**src/rtl/serpar_pkg.sv**
```systemverilog
// serpar_pkg: constants and state type shared by the serial_paralelo
// deserializer, the paralelo_serial serializer and their testbenches.
package serpar_pkg;

    // Idle/comma byte used for byte alignment.
    localparam logic [7:0] BC = 8'hBC;

    // Consecutive aligned commas needed before the link is declared active.
    localparam int BC_LOCK_DEF = 4;

    typedef enum logic [1:0] {
        HUNT   = 2'd0,
        ALIGN  = 2'd1,
        ACTIVE = 2'd2
    } state_t;

    function automatic logic is_comma(input logic [7:0] b);
        return (b == BC);
    endfunction

endpackage

```
**src/rtl/serial_paralelo.sv**
```systemverilog
// serial_paralelo: MSB-first serial-to-parallel deserializer on clk_32f.
// Locks byte alignment on BC_LOCK consecutive aligned 0xBC commas, then
// delivers every non-comma byte on data_out with a one-cycle valid_out strobe.
// Optional build macro SERPAR_BYTE_CNT_EN adds the byte_cnt[15:0] output,
// a wrapping count of delivered bytes.
//
// state  | meaning
// HUNT   | sliding search for a comma at any bit offset
// ALIGN  | byte phase fixed, counting consecutive aligned commas
// ACTIVE | locked; non-comma bytes delivered, left only by reset
module serial_paralelo
    import serpar_pkg::*;
#(
    parameter int BC_LOCK = BC_LOCK_DEF
) (
    input  logic        clk_32f,
    input  logic        reset,
    input  logic        data_in,
    output logic [7:0]  data_out,
    output logic        valid_out,
    output logic        active
`ifdef SERPAR_BYTE_CNT_EN
    ,
    output logic [15:0] byte_cnt
`endif
);

    localparam int BCW = (BC_LOCK < 2) ? 1 : $clog2(BC_LOCK + 1);
    localparam logic [BCW-1:0] LOCK_V = BCW'(BC_LOCK);

    state_t         state_q, state_d;
    // Only the last seven bits are kept: together with data_in they form
    // the candidate byte, and the oldest bit is never looked at again.
    logic [6:0]     sr_q, sr_d;
    logic [2:0]     bit_cnt_q, bit_cnt_d;
    logic [BCW-1:0] bc_cnt_q, bc_cnt_d;
    logic [7:0]     data_q, data_d;
    logic           valid_q, valid_d;
    logic           active_q, active_d;
`ifdef SERPAR_BYTE_CNT_EN
    logic [15:0]    byte_cnt_q, byte_cnt_d;
`endif

    logic [7:0]     cand;
    logic           comma;
    logic           at_last;
    logic [BCW-1:0] bc_inc;

    assign cand    = {sr_q, data_in};
    assign comma   = is_comma(cand);
    assign at_last = (bit_cnt_q == 3'd7);
    assign bc_inc  = bc_cnt_q + BCW'(1);

    // State and datapath registers; reset discards any partial byte and lock.
    always_ff @(posedge clk_32f or posedge reset) begin
        if (reset) begin
            state_q    <= HUNT;
            sr_q       <= '0;
            bit_cnt_q  <= '0;
            bc_cnt_q   <= '0;
            data_q     <= 8'h00;
            valid_q    <= 1'b0;
            active_q   <= 1'b0;
`ifdef SERPAR_BYTE_CNT_EN
            byte_cnt_q <= '0;
`endif
        end else begin
            state_q    <= state_d;
            sr_q       <= sr_d;
            bit_cnt_q  <= bit_cnt_d;
            bc_cnt_q   <= bc_cnt_d;
            data_q     <= data_d;
            valid_q    <= valid_d;
            active_q   <= active_d;
`ifdef SERPAR_BYTE_CNT_EN
            byte_cnt_q <= byte_cnt_d;
`endif
        end
    end

    // Next-state and output decode: comma search, lock counting, byte delivery.
    always_comb begin
        state_d    = state_q;
        sr_d       = cand[6:0];
        bit_cnt_d  = bit_cnt_q;
        bc_cnt_d   = bc_cnt_q;
        data_d     = data_q;
        valid_d    = 1'b0;
        active_d   = active_q;
`ifdef SERPAR_BYTE_CNT_EN
        byte_cnt_d = byte_cnt_q;
`endif

        case (state_q)
            HUNT: begin
                if (comma) begin
                    bc_cnt_d  = BCW'(1);
                    bit_cnt_d = 3'd0;
                    if (BC_LOCK <= 1) begin
                        state_d  = ACTIVE;
                        active_d = 1'b1;
                    end else begin
                        state_d  = ALIGN;
                    end
                end
            end

            ALIGN: begin
                bit_cnt_d = bit_cnt_q + 3'd1;
                if (at_last) begin
                    if (comma) begin
                        bc_cnt_d = bc_inc;
                        if (bc_inc == LOCK_V) begin
                            state_d  = ACTIVE;
                            active_d = 1'b1;
                        end
                    end else begin
                        state_d   = HUNT;
                        bc_cnt_d  = '0;
                        bit_cnt_d = 3'd0;
                    end
                end
            end

            ACTIVE: begin
                bit_cnt_d = bit_cnt_q + 3'd1;
                // Commas are idle fill: no strobe and data_out keeps the last byte.
                if (at_last && !comma) begin
                    data_d  = cand;
                    valid_d = 1'b1;
`ifdef SERPAR_BYTE_CNT_EN
                    byte_cnt_d = byte_cnt_q + 16'd1;
`endif
                end
            end

            default: begin
                state_d   = HUNT;
                bc_cnt_d  = '0;
                bit_cnt_d = 3'd0;
                active_d  = 1'b0;
            end
        endcase
    end

    assign data_out  = data_q;
    assign valid_out = valid_q;
    assign active    = active_q;
`ifdef SERPAR_BYTE_CNT_EN
    assign byte_cnt  = byte_cnt_q;
`endif

endmodule

```
**config.mk**
```make
export PLATFORM = asap7
export DESIGN_NAME = serial_paralelo
export DESIGN_NICKNAME = d
export VERILOG_FILES = /design/src/rtl/serpar_pkg.sv /design/src/rtl/serial_paralelo.sv
export SDC_FILE = /design/constraint.sdc
export NUM_CORES = 1
export LEC_CHECK = 0
export BUFFER_PORTS_ARGS = -buffer_cell BUFx2_ASAP7_75t_R
export CAP_MARGIN = 20
export CELL_PAD_IN_SITES_DETAIL_PLACEMENT = 1
export CELL_PAD_IN_SITES_GLOBAL_PLACEMENT = 2
export CORE_MARGIN = 1
export CORE_UTILIZATION = 35
export CORNER = WC
export CTS_CLUSTER_SIZE = 8
export DETAILED_ROUTE_END_ITERATION = 10
export GPL_TIMING_DRIVEN = 0
export HOLD_SLACK_MARGIN = 6.0
export PLACE_DENSITY_LB_ADDON = 0.15
export SYNTH_ARGS = -nofsm -noshare
export SYNTH_HDL_FRONTEND = slang
export SYNTH_SLANG_ARGS = --single-unit
```
**constraint.sdc**
```tcl
# times in ps, capacitances in fF
create_clock -name clk_32f -period 340 [get_ports clk_32f]
set_input_delay 34 -clock clk_32f [delete_from_list [all_inputs] [get_ports clk_32f]]
set_output_delay 34 -clock clk_32f [all_outputs]
set_load 1 [all_outputs]
```
* After elaboration in Yosys (flattened, before gate mapping)
Index checks and enable logic that the tools add are counted.
Cells by class: magnitude comparators 0, mux-type cells 19, eq/ne operators 10, reduce and logical (&&, ||, !) cells 8, add/sub/neg operators 2, divide/modulo/power cells 0, bitwise operators 2, multiply operators 0, shift operators 0
Operators with widths (count):
- $mux W3 | 6
- $pmux W3 S3 | 2
- $eq A8 B8 Y1 const B | 1
- $mux W2 | 4
- $ne A2 B2 Y1 const B | 4
- $reduce_and A4 Y1 | 2
- $add A3 B1 Y3 const B | 2
- $eq A3 B3 Y1 const B | 2
- $pmux W2 S3 | 1
- $mux W1 | 5
- $ne A3 B3 Y1 const B | 1
- $reduce_and A3 Y1 | 1
- $eq A2 B1 Y1 const B | 1
- $eq A2 B2 Y1 const B | 1
- $logic_not A2 Y1 | 1
- $not A1 Y1 | 2
- $pmux W1 S2 | 1
- $reduce_and A2 Y1 | 1
- $reduce_or A2 Y1 | 1
- $logic_and A1 B1 Y1 | 1
- $logic_not A1 Y1 | 1
Storage, ports and cells: word-level logic and storage cells 48, memories kept 0, bits in registers 25, latch bits 0, output and inout bits 10, memory bits (read-only) 0, bits in writable memories 0

* Longest topological paths before layout
Gate-level depths: netlist (run 1).
word-level depth 6, depth in mapped cells 7, gate-level depth less buffers 5

* Worst setup path before layout (run 1)
OpenSTA, ideal clock, no wires.
path kind register to register, from register state_q[1], to register data_q[0] (netlist: data_out[0]), path slack -22.6 ps, setup time 34.3 ps, arrival 328.3 ps, path buffers 2, cell stages (with the launch flop) 8, cell sequence DFFASRHQNx1 > BUFx2 > INVx1 > AND3x4 > OAI21x1 > BUFx2 > NAND2x1 > OA21x2
Between the ends: longest elaborated chain between the ends 2
RTL lines:
- from (decl) | RTL line serial_paralelo.sv:31 | state_t state_q, state_d;
- from (signal assigned) | RTL line serial_paralelo.sv:68 | state_q <= state_d;
- $eq A2 B2 Y1 | RTL line serial_paralelo.sv:94 | case (state_q)
- $reduce_and A2 Y1 (no line)
- to (signal assigned) | RTL line serial_paralelo.sv:72 | data_q <= data_d;
- to (decl) | RTL line serial_paralelo.sv:37 | logic [7:0] data_q, data_d;
Every way passes these cells. A chain may end at the register's enable or synchronous reset.

* Worst setup path after layout (run 1)
from register sr_q[6], to register bc_cnt_q[2]
Between the ends: longest elaborated chain between the ends 4, elaborated cells between the ends (all ways) 6, those cells by class 2 x eq/ne; 3 x mux; 1 x reduce/logical
RTL lines:
- from (decl) | RTL line serial_paralelo.sv:34 | logic [6:0] sr_q, sr_d;
- from (signal assigned) | RTL line serial_paralelo.sv:69 | sr_q <= sr_d;
- $eq A8 B8 Y1 (*) | RTL line serpar_pkg.sv:18 | return (b == BC);
- $mux W3 | RTL line serial_paralelo.sv:111 | if (comma) begin
- $mux W3 | RTL line serial_paralelo.sv:110 | if (at_last) begin
- $pmux W3 S3 | RTL line serial_paralelo.sv:94
- to (signal assigned) | RTL line serial_paralelo.sv:71 | bc_cnt_q <= bc_cnt_d;
- to (decl) | RTL line serial_paralelo.sv:36 | logic [BCW-1:0] bc_cnt_q, bc_cnt_d;
Mark *: on every way between the ends. The rest lies on a longest branch, timed or not. The select of a mux whose other input is x is not followed.

==> results.md, run 1 <==
* Routability cong. at ~0.48
* Xor/xnor share of the synthesized area at 0.00958
* Worst path required time at between 300 and 400 ps
* Final #Nets at ~190
* Min-Delay Path Class: input pin to asynchronous set/reset pin
* Final period utilization at 1.06
* CP bufs+invs at 0
* M3 wire length at 162 µm
* Setup WS post-layout at -19.4 ps
* Worst Skew at 8.27 ps
* Max-cap violations at 0
* Post-synth top flop: DFFASRHQNx1
* Tmin final at 359 ps
* Dpl cells at 200
* Cell Count, Final, Fillers Out at 232
* Synth top area share at 0.566
* Max frequency at 2780 MHz
* Depth of the CTS H-tree at 1
* Failing checks: negative setup slack
* CTS tree: done
* CP endpoint kind: flop
* GRT overflow at 0
* Wl on M2 at between 100 and 150 µm
* Adder-Cell Fraction of Synth Area at 0
* Area fraction in and, or, nand and nor cells after synthesis at 0.191
* Total power at between 100 and 150 µW
* Iter 0 DRT Violations at 6
* ANT cells at 0
* Crit path launch type: flop
* Worst-margin pin slew at between 100 and 150 ps
* Clock sinks at 25
* Yosys warnings at 1
* M4 wire length at ~15 µm
* PortBufs at 12
* Post-route ant nets at 0
* Share of cells above drive strength 1 at 0.412
* Final setup TNS at -170 ps
* Clk buf depth at 2
* Total core area at roughly 46 µm²
* Dominant cells by area after synthesis: DFFASRHQNx1 (57%), OA21x2 (6.1%), INVx1 (6.0%)
* Synth cell count leaders: DFFASRHQNx1 (25), INVx1 (23), NAND2x1 (10), OA21x2 (10), AO21x1 (7)
* Ys async rst share at 1.00
* Vias post-DR at approximately 1200
* Post-DR vias/cell at approximately 5.0
* Max-slew violations at 0
* Unrepaired setup endpoints after global routing: yes
* GR Util All Layers at 0.0549
* Critical-path cell list: OR4x1 -> NOR2x1 -> AND5x1 -> OR3x1
* WL/cell at around 1.4 µm
* Leakage power at 254 nW
* CTS buffer count at 3
* Worst EP arrival at 411 ps
* Area Overhead vs Synth at 38.9%
* DP Area at about 20 µm²
* Root buf cell: BUFx2
* Largest family of logic cells by synthesized area: simple AND/OR/NAND/NOR gates
* Fillers at 331
* Pin count of the biggest net entering global routing at 16
* CP max stage cell: DFFASRHQNx1
* Std-Cell Rows at 25
* Die area at around 79 µm²
* Pwr dens at 5740 nW/µm²
* First-pass GRT wire length at ~540 µm
* Post-Syn Area at between 15 and 20 µm²
* Die height at around 8.9 µm
* Chip width at approximately 9 µm
* Crit Path Class: flop to flop
* CP delay by family, top: simple AND/OR/NAND/NOR gates
* Clock latency on the worst-skew pair at roughly 77 ps
* Final Hold Viols at 0
* Status: finished with violations
* Slew margin rel. at 0.590
* Util after Layout at 0.502
* Largest stage delay, worst path at ~110 ps
* Post-Syn Area per Cell at around 0.15 µm²
* Finished Cell Area at between 20 and 25 µm²
* Pre-antenna DRT Iters at 3
* Synth Register Bits at 25
* Total Routed Length at about 320 µm
* Area leader, netlist: DFFASRHQNx1
* DRC violations left at 0
* Seq/Total Area, Yosys at 0.566
* Vias in the first global route at 1160
* Cells after Synth at ~110
* Pre-CTS setup slack at -31.0 ps
* Most frequent cell after synthesis: DFFASRHQNx1
* Hold Slack at approximately 25 ps
* Synth cell types at 24
* Crit-path max FO at 6
* Io pins at 13
* HPWL Detailed at approximately 220 µm
* Complex-gate fraction of the synthesized area at 0.151
* Finish-stage setup viols at 12
* Initial core utilization at 0.362
* IR drop worst, VDD at 1.46 mV
* Clk slew on worst S/H paths at around 70 ps
-- where the power goes --
group	internal, mW	switching [mW]	leakage [nW]
sequential	0.0577	0.00335	59.1
clock	0.00851	0.0220	4.24
combinational	0.0221	0.0195	190
total	0.0883	0.0448	254
-- path summary, 6_finish.rpt --
check | startpoint | to | slack [ps] | cells after the start
max in group asynchronous | reset | bc_cnt_q[1]$_DFFE_PP0P_ | 179 | 6
min in group clk_32f | data_in | sr_q[0]$_DFF_PP0_ | 30 | 4
max | sr_q[6]$_DFF_PP0_ | bc_cnt_q[2]$_DFFE_PP0P_ | -19 | 4
min | reset | bit_cnt_q[2]$_DFFE_PP0P_ | 25 | 4
max reg2reg | sr_q[6]$_DFF_PP0_ | bc_cnt_q[2]$_DFFE_PP0P_ | -19 | 4
min reg2reg | sr_q[2]$_DFF_PP0_ | sr_q[3]$_DFF_PP0_ | 73 | 1
-- kinds of logic after synthesis --
group	after synthesis
and+or+nand+nor	33
AOI/OAI and AO/OA	24
xor gates and xnor gates	1
buffers and inverters	28
DFF	25
other	1
-- repair_timing --
item / CTS / global route
hold buffers: 5 / 0
gates cloned: 1 / 0
endpoints found under the setup margin: 14 / 15
endpoints found under the hold margin: 10 / 0
setup buffers: 16 / 6
pin swaps: 5 / 13
resized for setup: 3 / 4
-- flip-flops by register name (all words and copies together), names as in the netlist --
name       count
state_q        2
valid_out      1
sr_q           7
bit_cnt_q      3
active         1
bc_cnt_q       3
data_out       8
-- worst reg2reg max path, stage by stage, from the launching register on --
cell         delay (ps)
DFFASRHQNx1         113
OR4x1                77
NOR2x1               44
AND5x1               73
OR3x1                30
-- cells in the final DEF (no fill, tap or decap), types with 2 or more instances in the layout --
cell and n:
OR2x2 2, AND5x1 2, OA21x2 10, BUFx2 34, INVx1 22, BUFx6f 4
OR4x1 3, TIEHIx1 25, AOI22x1 2, NAND2x2 3, NOR2x1 3, BUFx3 10
AND2x2 3, AND3x1 4, INVx2 3, OR3x1 3, NAND2x1 7, OA211x2 2
DFFASRHQNx1 25, AO21x1 7
-- per-layer routing --
metal  share of wire  track usage
M2              0.42        0.120
M3              0.50        0.112
M4             0.046       0.0136
M5             0.028       0.0209
M6                 0            0
M7                 0            0
-- area by class of cell --
cell class                 instances  area, µm²  share of cell area
buffer                             3      0.321              0.0138
clock buffer                       3      0.219             0.00940
clock inverter                     1     0.0875             0.00376
inverter                          25       1.14              0.0489
multi-input combinational         58       6.07               0.261
sequential                        25       9.48               0.408
tap                               50       1.46              0.0627
tie                               25       1.09              0.0470
timing repair buffer              42       3.40               0.146
Note: power is estimated with default switching activity, not from simulation.
==> inputs of run 2 (changes only) <==
==> constraint.sdc (replaced) <==
# times in ps, capacitances in fF
create_clock -name clk_32f -period 340 [get_ports clk_32f]
set_input_delay 68 -clock clk_32f [delete_from_list [all_inputs] [get_ports clk_32f]]
set_output_delay 68 -clock clk_32f [all_outputs]
set_load 1 [all_outputs]
==> run 2 against run 1 <==
  * The run still ends with negative setup slack unresolved
  * Highest routed layer unchanged
  * Sequential power about the same
  * Largest cell class unchanged
  * Core utilization decreased by 0.31 points
  * Register-to-register slack about the same
==> results.md, run 2 (synthesis gave the netlist of run 1 again) <==
* Crit Path Class: flop to flop
* Max frequency at 2780 MHz (about the same)
* CTS tree: done
* Leakage power at 252 nW (-0.74%)
* Initial core utilization at 0.362 (unchanged)
* WL/cell at 1.41 µm (+1.2%)
* Share of cells above drive strength 1 at 0.406 (-0.00653)
* First-pass GRT wire length at 531 µm (-1.7%)
* HPWL Detailed at 223 µm (unchanged)
* Crit path launch type: flop
* Internal at 88.1 µW (-0.25%)
* CTS buffer count at 3 (unchanged)
* Pre-antenna DRT Iters at 2 (-1)
* GRT overflow at 0 (unchanged)
* Clk slew on worst S/H paths at 72 ps (about the same)
* Finish-stage setup viols at 12 (unchanged)
* Routability cong. at 0.484 (unchanged)
* Crit-path max FO at 6 (unchanged)
* Flop pwr share at 0.459 (about the same)
* GR Util M3 at 0.109 (-0.00284)
* Total core area at 46.3 µm² (unchanged)
* Util after Layout at 0.499 (-0.00315)
* Crit path from: sr_q[6]$_DFF_PP0_
* M4 Usage GRT at 0.0136 (unchanged)
* Total Routed Length at 325 µm (+0.31%)
* Clk buf depth at 2 (unchanged)
* Depth of the CTS H-tree at 1 (unchanged)
* Worst-margin pin slew at 129 ps (-2.24 ps)
* Vias post-DR at 1176 (+0.60%)
* Min-Delay Path Class: input pin to asynchronous set/reset pin
* Pwr dens at 5770 nW/µm² (+0.53%)
* CP endpoint kind: flop
* Pre-CTS setup slack at -31.0 ps (unchanged)
* Clock latency on the worst-skew pair at 77 ps (about the same)
* Die area at 79.5 µm² (unchanged)
* Largest stage delay, worst path at 113 ps (about the same)
* Setup WS post-layout at -19.4 ps (+0.0242 ps)
* Final #Nets at 184 (-1.1%)
* CP bufs+invs at 0 (unchanged)
* Final period utilization at 1.06 (about the same)
* Clock sinks at 25 (unchanged)
* Max reg flops at 8 (unchanged)
* Failing checks: negative setup slack
* Chip width at 8.92 µm (unchanged)
* Post-route ant nets at 0 (unchanged)
* Most common cell after layout, fill and taps aside: BUFx2
* Vias in the first global route at 1134 (-2.2%)
* Sw Share at 0.337 (+0.00106)
* Final Hold Viols at 0 (unchanged)
* Gate power share at 0.312 (about the same)
* P_sw at 44.9 µW (+0.22%)
* Root buf cell: BUFx2
* Worst Skew at 8.82 ps (+0.550 ps)
* Critical-path cell list: OR4x1 -> NOR2x1 -> AND5x1 -> OR3x1
* Iter 0 DRT Violations at 6 (unchanged)
* Clock network fraction of total power at 0.229 (about the same)
* IR drop worst, VDD at 1.46 mV (about the same)
* GR Util All Layers at 0.0539 (-0.000928)
* M2 Usage GRT at 0.119 (-0.00143)
* Unrepaired setup endpoints after global routing: yes
* Area Overhead vs Synth at 38.1%
* Max-cap violations at 0 (unchanged)
* Most frequent cells in the layout: BUFx2 (32), DFFASRHQNx1 (25), TIEHIx1 (25), INVx1 (22)
* CP delay by family, top: simple AND/OR/NAND/NOR gates
* Std-Cell Rows at 25 (unchanged)
* Status: finished with violations
* Die height at 8.92 µm (unchanged)
* Slew margin rel. at 0.597 (+0.00699)
* PortBufs at 12 (unchanged)
* Worst path required time at 392 ps (about the same)
* DRC violations left at 0 (unchanged)
* Tmin final at 359 ps (-0.0242 ps)
* Post-DR vias/cell at 5.11 (+1.5%)
* ANT cells at 0 (unchanged)
* CP max stage cell: DFFASRHQNx1
* Max-slew violations at 0 (unchanged)
* Pin count of the biggest net entering global routing at 16 (unchanged)
* Worst R2R Start: sr_q[6]$_DFF_PP0_
* Io pins at 13 (unchanged)
* Worst EP arrival at 411 ps (about the same)
* Most Crowded Layer GR: M2
## run 2: cell types whose count changed in the layout (fill, tap and decap cells not counted)
cell   before  now
BUFx2      34   32
## run 2: stage by stage
stage | power (mW) | TNS [ps] | cell area, µm² | hold slack (ps) | instances
after CTS | 0.130 | -151 | 22.3 | 6.01 | 222
after global placement | 0.0876 | -176 | 20.2 | 76.4 | 198
after detailed placement | 0.0890 | -239 | 20.5 | 77.9 | 200
final | 0.133 | -167 | 23.1 | 32.9 | 230
after floorplan | 0.0849 | -16.4 | 17.9 | 49.1 | 136
after global routing | 0.138 | -300 | 23.1 | 31.0 | 230
## run 2: worst register-to-register path: cells and delay by family, from the launching register on
kind / cells / stage delay [ps]
simple gates: 4 / 222
flops: 1 / 113
## run 2: final cells by class
cell class              instances  area (µm²)
multi-input cells              58        6.07
plain buffers                   3       0.321
clock inverters                 1      0.0875
fillers                       331        23.2
flip-flops and latches         25        9.48
inverters                      25        1.14
clock buffers                   3       0.219
well taps                      50        1.46
tie cells                      25        1.09
repair buffers                 40        3.25
## run 2: layer usage
| metal | vias up | wire, µm |
|---|---|---|
| M7 | - | 0 |
| M6 | 0 | 0 |
| M5 | 0 | 8 |
| M4 | 10 | 14 |
| M3 | 29 | 164 |
| M2 | 668 | 138 |
| M1 | 469 | - |
## run 2: final timing paths
kind	cells past startpoint	end	slack (ps)
max in group asynchronous	5	bc_cnt_q[1]$_DFFE_PP0P_	172
min reg2reg	1	sr_q[3]$_DFF_PP0_	72
max	4	bc_cnt_q[2]$_DFFE_PP0P_	-19
min	3	bit_cnt_q[2]$_DFFE_PP0P_	33
min in group clk_32f	3	sr_q[0]$_DFF_PP0_	35
max reg2reg	4	bc_cnt_q[2]$_DFFE_PP0P_	-19
## run 2: power by group through the flow
stage	clock, mW	combinational, mW	sequential [mW]
6_report	0.0306	0.0416	0.0611
3_3_place_gp	0	0.0214	0.0661
3_5_place_dp	0	0.0226	0.0664
4_1_cts	0.0313	0.0371	0.0615
2_1_floorplan	0	0.0194	0.0655
5_1_grt	0.0330	0.0437	0.0615
## run 2: timing repair
| item | in CTS | in global routing |
|---|---|---|
| setup endpoints to repair | 14 | 15 |
| gates resized for setup | 3 | 4 |
| pin swaps | 5 | 13 |
| cloned | 1 | 0 |
| setup buffers | 16 | 6 |
| hold buffers | 1 | 2 |
| endpoints found under the hold margin | 1 | 9 |
==> inputs of run 3 (changes only) <==
- ABC_AREA: unset -> 1
- CORE_UTILIZATION: 35 -> 30
==> run 3 against run 2 <==
  * The flow still finishes with violations (negative setup slack)
  * Global-route usage fell by 0.83 points
  * Design area rose by 17%
  * Sequential power is 7.5% lower
  * Setup slack better by 10 ps
  * Critical endpoint is now bit_cnt_q[2]$_DFFE_PP0P_
==> results.md, run 3 <==
* P_sw at 32.7 µW (-27%)
* Share of cells above drive strength 1 at 0.400 (-0.00556)
* Root buf cell: BUFx2
* Gate power share at 0.138 (-0.174)
* M4 wire length at 15 µm (+7.1%)
* Most common cell after layout, fill and taps aside: BUFx2
* Post-route ant nets at 0 (unchanged)
* Clk slew on worst S/H paths at 75 ps (+3 ps)
* DRC violations left at 0 (unchanged)
* Std-Cell Rows at 30 (+20%)
* Min-Delay Path Class: input pin to flop
* Total Routed Length at 355 µm (+9.2%)
* Synth cell types at 23 (-4.2%)
* Max reg flops at 8 (unchanged)
* ANT cells at 0 (unchanged)
* Pin count of the biggest net entering global routing at 17 (+1)
* Area Overhead vs Synth at 32.2%
* Iter 0 DRT Violations at 5 (-1)
* Ys async rst share at 1.00 (unchanged)
* First-pass GRT wire length at 584 µm (+10%)
* Clk buf depth at 2 (unchanged)
* Critical-path cell list: NOR2x1 -> NAND2x2 -> OAI21x1 -> BUFx3 -> NAND2x1 -> AOI22x1
* Dominant cells by area after synthesis: DFFASRHQNx1 (47%), NAND2x1 (8.6%), OAI21x1 (8.0%)
* Vias in the first global route at 1245 (+9.8%)
* Total core area at 66.5 µm² (+44%)
* Worst Skew at 10.7 ps (+1.89 ps)
* Post-DR vias/cell at 4.77 (-6.6%)
* Final Hold Viols at 0 (unchanged)
* Status: finished with violations
* Max-slew violations at 0 (unchanged)
* GR Util All Layers at 0.0456 (-0.00834)
* IR drop worst, VDD at 1.15 mV (-21%)
* Final period utilization at 1.03 (-0.0294)
* Post-synth top flop: DFFASRHQNx1
* Routability cong. at 0.500 (+3.3%)
* Seq/Total Area, Yosys at 0.465 (-0.101)
* Clock network fraction of total power at 0.305 (+0.076)
* Most frequent cells in the layout: BUFx2 (34), DFFASRHQNx1 (25), TIEHIx1 (25), NAND2x1 (19), INVx1 (18)
* Crit path from: sr_q[3]$_DFF_PP0_
* Sw Share at 0.322 (-0.0146)
* GRT overflow at 0 (unchanged)
* Largest stage delay, worst path at 135 ps (+22 ps)
* Yosys warnings at 1 (unchanged)
* Max-cap violations at 0 (unchanged)
* Tmin final at 349 ps (-10.0 ps)
* Util after Layout at 0.405 (-0.0942)
* Leakage power at 300 nW (+19%)
* Crit Path Class: flop to flop
* Synth Register Bits at 25 (unchanged)
* Depth of the CTS H-tree at 1 (unchanged)
* Clock latency on the worst-skew pair at 79 ps (+2 ps)
* Io pins at 13 (unchanged)
* Crit-path max FO at 6 (unchanged)
* CP endpoint kind: flop
* Worst EP arrival at 399 ps (-12 ps)
* Max frequency at 2860 MHz (+2.9%)
* CTS tree: done
* Unrepaired setup endpoints after global routing: yes
* Internal at 68.4 µW (-22%)
* Most frequent cell after synthesis: DFFASRHQNx1
* Chip width at 10.2 µm (+15%)
* Hold Startpoint: data_in
* M3 wire length at 174 µm (+6.1%)
* Slew margin rel. at 0.719 (+0.123)
* Cells after Synth at 137 (+22%)
* WL/cell at 1.34 µm (-5.2%)
* Die height at 10.2 µm (+15%)
* Crit path launch type: flop
* Synth cell count leaders: DFFASRHQNx1 (25), INVx1 (22), NAND2x1 (20)
* Post-Syn Area per Cell at 0.149 µm² (-0.52%)
* Flop pwr share at 0.557 (+0.098)
* Finish-stage setup viols at 4 (-8)
* Worst path required time at 390 ps (-2 ps)
* Final setup TNS at -20.4 ps (+147 ps)
* Pre-antenna DRT Iters at 2 (unchanged)
* PortBufs at 12 (unchanged)
* Area leader, netlist: DFFASRHQNx1
* CTS buffer count at 3 (unchanged)
* Die area at 105 µm² (+32%)
* CP max stage cell: DFFASRHQNx1
* Vias post-DR at 1265 (+7.6%)
* Worst R2R Start: sr_q[3]$_DFF_PP0_
* Wl on M2 at 154 µm (+12%)
* Worst-margin pin slew at 89.8 ps (-39.2 ps)
* Clock sinks at 25 (unchanged)
* Synth top area share at 0.465 (-0.101)
* Failing checks: negative setup slack
* Final #Nets at 209 (+14%)
* Pwr dens at 3770 nW/µm² (-35%)
* Post-Syn Area at 20.4 µm² (+22%)
* HPWL Detailed at 256 µm (+15%)
* Setup WS post-layout at -9.35 ps (+10.0 ps)
* Initial core utilization at 0.306 (-0.0552)
* Hold Slack at 12.4 ps (-20.5 ps)
## run 3: cell types whose count changed after synthesis, sizes merged, moves of 3 or more
cell	previous run	this run
OAI21	1	14
OR4	3	0
NAND2	10	28
AO21	7	4
INV	25	29
OA21	10	2
AOI21	1	4
NOR2	3	17
OR3	3	0
AND3	5	0
## run 3: area by class of cell
class | instances | area (µm²)
well taps | 60 | 1.75
multi-input cells | 80 | 9.07
tie cells | 25 | 1.09
clock buffers | 3 | 0.219
inverters | 29 | 1.52
fillers | 426 | 39.6
flip-flops and latches | 25 | 9.48
clock inverters | 1 | 0.0875
repair buffers | 40 | 3.31
plain buffers | 2 | 0.408
## run 3: stage by stage
step                instance area, µm²  power [mW]  setup WS [ps]  std cells
floorplan                         21.4      0.0659          -7.48        161
global placement                  24.0      0.0687          -22.8        233
detailed placement                24.3      0.0694          -25.0        234
CTS                               26.3       0.102          -15.2        258
global route                      26.9       0.106          -19.6        265
finish                            26.9       0.101          -9.35        265
## run 3: logic make-up (layout without fill, tap and decap cells)
logic type	Yosys count	after routing	synth area share
and+or+nand+nor	51	52	0.266
buffers and inverters	32	75	0.105
AOI/OAI and AO/OA	26	26	0.146
DFF	25	25	0.465
xor gates and xnor gates	2	2	0.0157
other	1	25	0.00215
## run 3: power groups by stage
stage,Combinational (mW),Sequential [mW],Clock (mW)
finish,0.0140,0.0565,0.0309
detailed placement,0.0111,0.0583,0
global placement,0.0104,0.0583,0
global route,0.0150,0.0567,0.0343
floorplan,0.00785,0.0581,0
CTS,0.0132,0.0565,0.0326
## run 3: worst max-delay path: cells and delay by family, from the launching register on
family	cells	cell delay, ps
flip-flops	1	135
AND/OR/NAND/NOR	3	70
AO/OA/AOI/OAI	2	70
buffers and inverters	1	44
## run 3: repair_timing
action / CTS / global route
hold buffers: 2 / 0
gates cloned: 2 / 0
gates resized for setup: 7 / 3
pin swaps: 12 / 7
setup buffers: 17 / 7
setup endpoints to repair: 14 / 17
endpoints found under the hold margin: 10 / 0
## run 3: worst paths after layout
check	to	slack, ps	cells after the start
setup reg to reg	bit_cnt_q[2]$_DFFE_PP0P_	-9	6
min in group asynchronous	bit_cnt_q[0]$_DFFE_PP0P_	17	3
hold reg to reg	data_out[0]$_DFFE_PP0P_	79	1
hold / removal	sr_q[0]$_DFF_PP0_	12	2
max in group asynchronous	sr_q[6]$_DFF_PP0_	231	4
setup / recovery	bit_cnt_q[2]$_DFFE_PP0P_	-9	6
## run 3: per-layer routing
metal  part of all wire  global-route usage
M7                    0                   0
M6                    0                   0
M5                0.031              0.0154
M4                0.042              0.0128
M3                 0.49              0.0878
M2                 0.43               0.107
